--- src/rtl/encoder_fec_pkg.sv ---
// Shared types and constants for the FEC encoder chain.
// Carries the K=7 rate-1/2 convolutional code parameters and encoder FSM states.
package encoder_fec_pkg;

  localparam int DATA_WIDTH = 8;

  typedef logic [DATA_WIDTH-1:0] message_data_t;

  localparam int CONV_K        = 7;
  localparam int CONV_MEM      = CONV_K - 1;
  localparam int CONV_TAIL_LEN = CONV_MEM;

  localparam logic [CONV_K-1:0] CONV_G0 = 7'o171;
  localparam logic [CONV_K-1:0] CONV_G1 = 7'o133;

  typedef logic [1:0] coded_sym_t;

  typedef enum logic [2:0] {
    IDLE,
    REQ,
    WAIT,
    DATA,
    TAIL
  } conv_state_t;

  function automatic logic conv_parity(
    input logic [CONV_K-1:0] w,
    input logic [CONV_K-1:0] g
  );
    return ^(w & g);
  endfunction

endpackage

--- src/rtl/conv_encoder_core.sv ---
// K=7 shift register and generator parity for the convolutional encoder.
// Ports: clk, rst_n (sync, active-low), advance, u, clr in; sym = {G0 bit, G1 bit} out.
import encoder_fec_pkg::*;

module conv_encoder_core #(
  parameter logic [CONV_K-1:0] G0_POLY = CONV_G0,
  parameter logic [CONV_K-1:0] G1_POLY = CONV_G1
) (
  input  logic       clk,
  input  logic       rst_n,
  input  logic       advance,
  input  logic       u,
  input  logic       clr,
  output coded_sym_t sym
);

  logic [CONV_MEM-1:0] shreg;
  logic [CONV_K-1:0]   window;

  // Newest bit enters at the top, oldest falls off bit 0.
  always_ff @(posedge clk) begin
    if (!rst_n) begin
      shreg <= '0;
    end else if (clr) begin
      shreg <= '0;
    end else if (advance) begin
      shreg <= {u, shreg[CONV_MEM-1:1]};
    end
  end

  assign window = {u, shreg};
  assign sym    = {conv_parity(window, G0_POLY),
                   conv_parity(window, G1_POLY)};

endmodule

--- src/rtl/conv_encoder.sv ---
// Rate-1/2 K=7 convolutional encoder pulling words from circular_buffer.
// Ports: clk, rst_n, buf_empty/buf_rd_valid/buf_data in, buf_rd_en out;
// sym_out/sym_valid/sym_last out, sym_ready in; busy out.
// Macro FEC_TAIL_EN: append 6 zero tail bits so each message terminates.
import encoder_fec_pkg::*;

module conv_encoder #(
  parameter int                DATA_WIDTH = encoder_fec_pkg::DATA_WIDTH,
  parameter logic [CONV_K-1:0] G0_POLY    = 7'o171,
  parameter logic [CONV_K-1:0] G1_POLY    = 7'o133
) (
  input  logic                  clk,
  input  logic                  rst_n,
  input  logic                  buf_empty,
  input  logic                  buf_rd_valid,
  input  logic [DATA_WIDTH-1:0] buf_data,
  output logic                  buf_rd_en,
  output logic [1:0]            sym_out,
  output logic                  sym_valid,
  input  logic                  sym_ready,
  output logic                  sym_last,
  output logic                  busy
);

  localparam int CW = $clog2(DATA_WIDTH + CONV_TAIL_LEN);
  localparam logic [CW-1:0] LAST_DATA = CW'(DATA_WIDTH - 1);
  localparam logic [CW-1:0] LAST_TAIL = CW'(CONV_TAIL_LEN - 1);

  conv_state_t           fsm;
  logic [DATA_WIDTH-1:0] msg_reg;
  logic [CW-1:0]         bit_cnt;
  logic                  hs;
  logic                  u;
  logic                  clr;

  // Message is shifted left per accepted symbol, so the MSB is always
  // the current input bit.
  always_ff @(posedge clk) begin
    if (!rst_n) begin
      fsm     <= IDLE;
      msg_reg <= '0;
      bit_cnt <= '0;
    end else begin
      unique case (fsm)
        IDLE: if (!buf_empty) fsm <= REQ;
        REQ, WAIT: begin
          if (buf_rd_valid) begin
            msg_reg <= buf_data;
            bit_cnt <= '0;
            fsm     <= DATA;
          end else begin
            fsm <= WAIT;
          end
        end
        DATA: begin
          if (hs) begin
            msg_reg <= msg_reg << 1;
            if (bit_cnt == LAST_DATA) begin
              bit_cnt <= '0;
`ifdef FEC_TAIL_EN
              fsm     <= TAIL;
`else
              fsm     <= IDLE;
`endif
            end else begin
              bit_cnt <= bit_cnt + 1'b1;
            end
          end
        end
        TAIL: begin
          if (hs) begin
            if (bit_cnt == LAST_TAIL) begin
              bit_cnt <= '0;
              fsm     <= IDLE;
            end else begin
              bit_cnt <= bit_cnt + 1'b1;
            end
          end
        end
        default: fsm <= IDLE;
      endcase
    end
  end

  assign sym_valid = (fsm == DATA) || (fsm == TAIL);
  assign hs        = sym_valid && sym_ready;
  assign u         = (fsm == DATA) && msg_reg[DATA_WIDTH-1];
  assign buf_rd_en = (fsm == REQ);
  assign busy      = (fsm != IDLE);

`ifdef FEC_TAIL_EN
  assign sym_last = (fsm == TAIL) && (bit_cnt == LAST_TAIL);
  assign clr      = (fsm == IDLE);
`else
  assign sym_last = (fsm == DATA) && (bit_cnt == LAST_DATA);
  assign clr      = 1'b0;
`endif

  conv_encoder_core #(
    .G0_POLY(G0_POLY),
    .G1_POLY(G1_POLY)
  ) u_core (
    .clk     (clk),
    .rst_n   (rst_n),
    .advance (hs),
    .u       (u),
    .clr     (clr),
    .sym     (sym_out)
  );

endmodule
--- config.mk ---
export PLATFORM = asap7
export DESIGN_NAME = conv_encoder
export DESIGN_NICKNAME = d
export VERILOG_FILES = /design/src/rtl/encoder_fec_pkg.sv /design/src/rtl/conv_encoder_core.sv /design/src/rtl/conv_encoder.sv
export SDC_FILE = /design/constraint.sdc
export NUM_CORES = 1
export LEC_CHECK = 0
export BUFFER_PORTS_ARGS = -buffer_cell BUFx3_ASAP7_75t_R
export CAP_MARGIN = 20
export CORE_AREA = 2.5 2.5 8.1 8.3
export CORNER = BC
export DETAILED_ROUTE_END_ITERATION = 6
export DIE_AREA = 0 0 10.6 10.8
export PLACE_DENSITY = 0.81
export SETUP_SLACK_MARGIN = 15.0
export SYNTH_ARGS = -nofsm -noshare
export SYNTH_HDL_FRONTEND = slang
export SYNTH_SLANG_ARGS = --single-unit
--- constraint.sdc ---
# times in ps, capacitances in fF
create_clock -name clk -period 220 [get_ports clk]
set_clock_uncertainty 5 [all_clocks]
set_input_delay 33 -clock clk [delete_from_list [all_inputs] [get_ports clk]]
set_output_delay 33 -clock clk [all_outputs]
set_load 3 [all_outputs]
==> impl_results.md <==
* Status: complete, but fails checks
* Failing checks: setup timing
* Clock slew at reported path FFs at 27 ps
* Critical setup path kind: flip-flop to output pin
* H-tree levels at 1
* LEAKAGE at 0.0134 uW
* Setup crit end: sym_out[0]
* DR WL M3 at 161 microns
* Critical path's most frequent cell: XNOR2x2
* Die ar. at 114 sq um
* HPWL after detailed placement at 235 microns
* Syn avg cell area at 0.122 sq um
* Buffers on Ports at 18
* Grt ovf at 0
* Cells after synthesis at 135
* Commonest cells after routing, fill and taps aside: BUFx3, DFFHQNx1, INVx1
* Setup ws final at -7.30 ps
* Crit. End Element: output pin
* Root buf cell: BUFx2
* Cell area after synthesis at 16.5 sq um
* Die width at 10.6 microns
* WHS at 14.4 ps
* Routed M4 length at 40 microns
* Worst-path cell chain: XNOR2x2 -> XNOR2x2 -> XNOR2x2 -> XNOR2x2 -> BUFx6f
* Pwr Density at 17200 nW/um^2
* I/O pins at 19
* Critical path launch point type: flip-flop
* CTS Buf Count at 3
* CTS tree: done
* Min cycle time layout at 227 ps
* Wirelength, routed at 344 microns
* F_max at 4400 MHz
* Largest stage delay on the critical path at 44 ps
* Vias in the first global route at 1125
* Max-cap violation count at 0
* Max-Slew Margin vs Limit at 88.0%
* Avg WL per Cell at 1.71 microns
* Post-synthesis sequential area ratio at 35.4%
* RR Endpoint: msg_reg[4]$_SDFFE_PN0P_
* Slowest cell on the critical path: DFFHQNx1
* CP Data Arrival Time at 189 ps
* CP Launch Point: u_core.shreg[3]$_SDFFE_PN0P_
* Placer congestion estimate at 0.473
* RSZ-0062 raised after global routing: yes
* Most common cell after layout, fill and taps aside: BUFx3
* Share of layout cells above drive strength 1 at 46.0%
* Final Hold Violating Endpoints at 0
* Maximum VDD drop at 7.67 mV
* Hold WC Path Type: input pin to flip-flop
* Crit path required time at 182 ps
* Yosys warning count at 1
* Final Util at 66.6%
* Drt pass-1 iters at 3
* Global-route usage over all layers at 3.43%
* Syn Nets at 148
* Initial DRC count at 68
* Total power draw at 345 uW
* # diodes at 0
* M2 WL at 126 microns
* Post-DRT Antenna Nets at 0
* Cell row count at 20
* First-pass GRT wire length at 511 microns
* Worst-case clock buffer depth at 2
* RR Startpoint: fsm[1]$_SDFFE_PN0P_
* Number of flip-flops in the largest register at 8
* Worst-Skew Late Latency at 35 ps
* Drt drc at 0
* Clk sinks at 20
* R2R cell count at 7
* NumNets Final at 175
* Core ar. at 30.0 sq um
* R2R setup slack at 30 ps
* Syn-to-layout area delta at 21.5%
* Tcrit/Tclk final at 103%
* Count of cell types in the netlist at 21
* Worst Max-Slew Pin Slew at 38.4 ps
* Largest net degree at the start of global routing at 23
* Register bit total from synthesis at 20
* Vias at 1302
* Count of final setup violators at 2
* Starting Density at 54.8%
* Vias per inst at 6.48
* Die height at 10.8 microns
* Fin. max-slew vios at 0
* Critical Path Fanout Max at 2
[Yosys cell counts]
cell	count	share of area, %
XNOR2x2	5	4.9
AND3x1	2	1.1
BUFx6f	3	2.7
DFFHQNx1	20	35
OR3x1	11	5.8
OR2x6	1	1.1
OA21x2	10	6.2
BUFx2	4	1.8
INVx1	18	4.8
BUFx3	2	1.1
OAI21x1	1	0.71
AND2x2	2	1.1
NOR2x1	3	1.6
INVx2	4	1.4
AO221x1	2	1.8
NAND2x1	7	3.7
AND4x1	4	2.5
OR5x1	1	0.71
OA211x2	16	11
AO32x1	2	1.4
AO21x1	17	9.0
[final cells by class]
cell class                 count  area, sq um
timing repair buffer          30         2.81
inverter                      22         1.02
sequential                    20         5.83
clock inverter                 1       0.0729
fill                         160         10.0
clock buffer                   3        0.219
tap                           40         1.17
multi-input combinational     85         8.88
[cell families after synthesis]
family | synth area share (%)
AO/OA/AOI/OAI | 30.5
AND/OR/NAND/NOR | 17.5
buffers and inverters | 11.7
flip-flops | 35.4
XOR/XNOR | 4.87
[worst max-delay path: cells and delay by family (launching register included)]
| kind | cells | cell delay (ps) |
|---|---|---|
| DFF | 1 | 44 |
| xor gates and xnor gates | 4 | 96 |
| buffers and inverters | 1 | 13 |
[worst min-delay path by stage]
stage	from	end	slack, ps	depth (start not counted)
floorplan	bit_cnt[3]$_SDFFE_PN0P_	bit_cnt[3]$_SDFFE_PN0P_	37	2
global placement	bit_cnt[3]$_SDFFE_PN0P_	bit_cnt[3]$_SDFFE_PN0P_	38	2
detailed placement	bit_cnt[3]$_SDFFE_PN0P_	bit_cnt[3]$_SDFFE_PN0P_	38	2
CTS	rst_n	bit_cnt[3]$_SDFFE_PN0P_	14	2
global route	rst_n	msg_reg[0]$_SDFFE_PN0P_	14	2
finish	rst_n	bit_cnt[3]$_SDFFE_PN0P_	14	2
[what timing repair did]
action                     CTS  global route
resized for setup            4             2
hold buffers                 0             0
setup endpoints to repair    3             9
cloned                       1             1
setup buffers                1             7
pin swaps                    2             2
[metal layers]
layer	global-route usage, %	share of wire (%)	up-vias
M3	5.88	47	94
M6	0	0	0
M4	1.55	12	14
M2	7.94	37	670
M7	0	0	-
M1	-	-	524
M5	1.45	4.4	0
[where the power goes]
group	internal, uW	total, uW	leakage [uW]	switching (uW)
Sequential	154	159	0.00326	4.86
Combinational	62.8	118	0.00992	55.4
Clock	21.3	67.5	0.000179	46.3
[stage by stage]
step / TNS, ps / setup slack [ps] / cell area (sq um) / std cells
finish: -14.5 / -7.30 / 20.0 / 201
CTS: -15.6 / -7.89 / 19.2 / 193
global route: -25.3 / -12.8 / 20.0 / 201
global placement: 0 / 33.3 / 18.6 / 187
floorplan: 0 / 32.5 / 16.5 / 135
detailed placement: 0 / 32.9 / 18.6 / 187
Note: power is estimated with default switching activity, not from simulation.
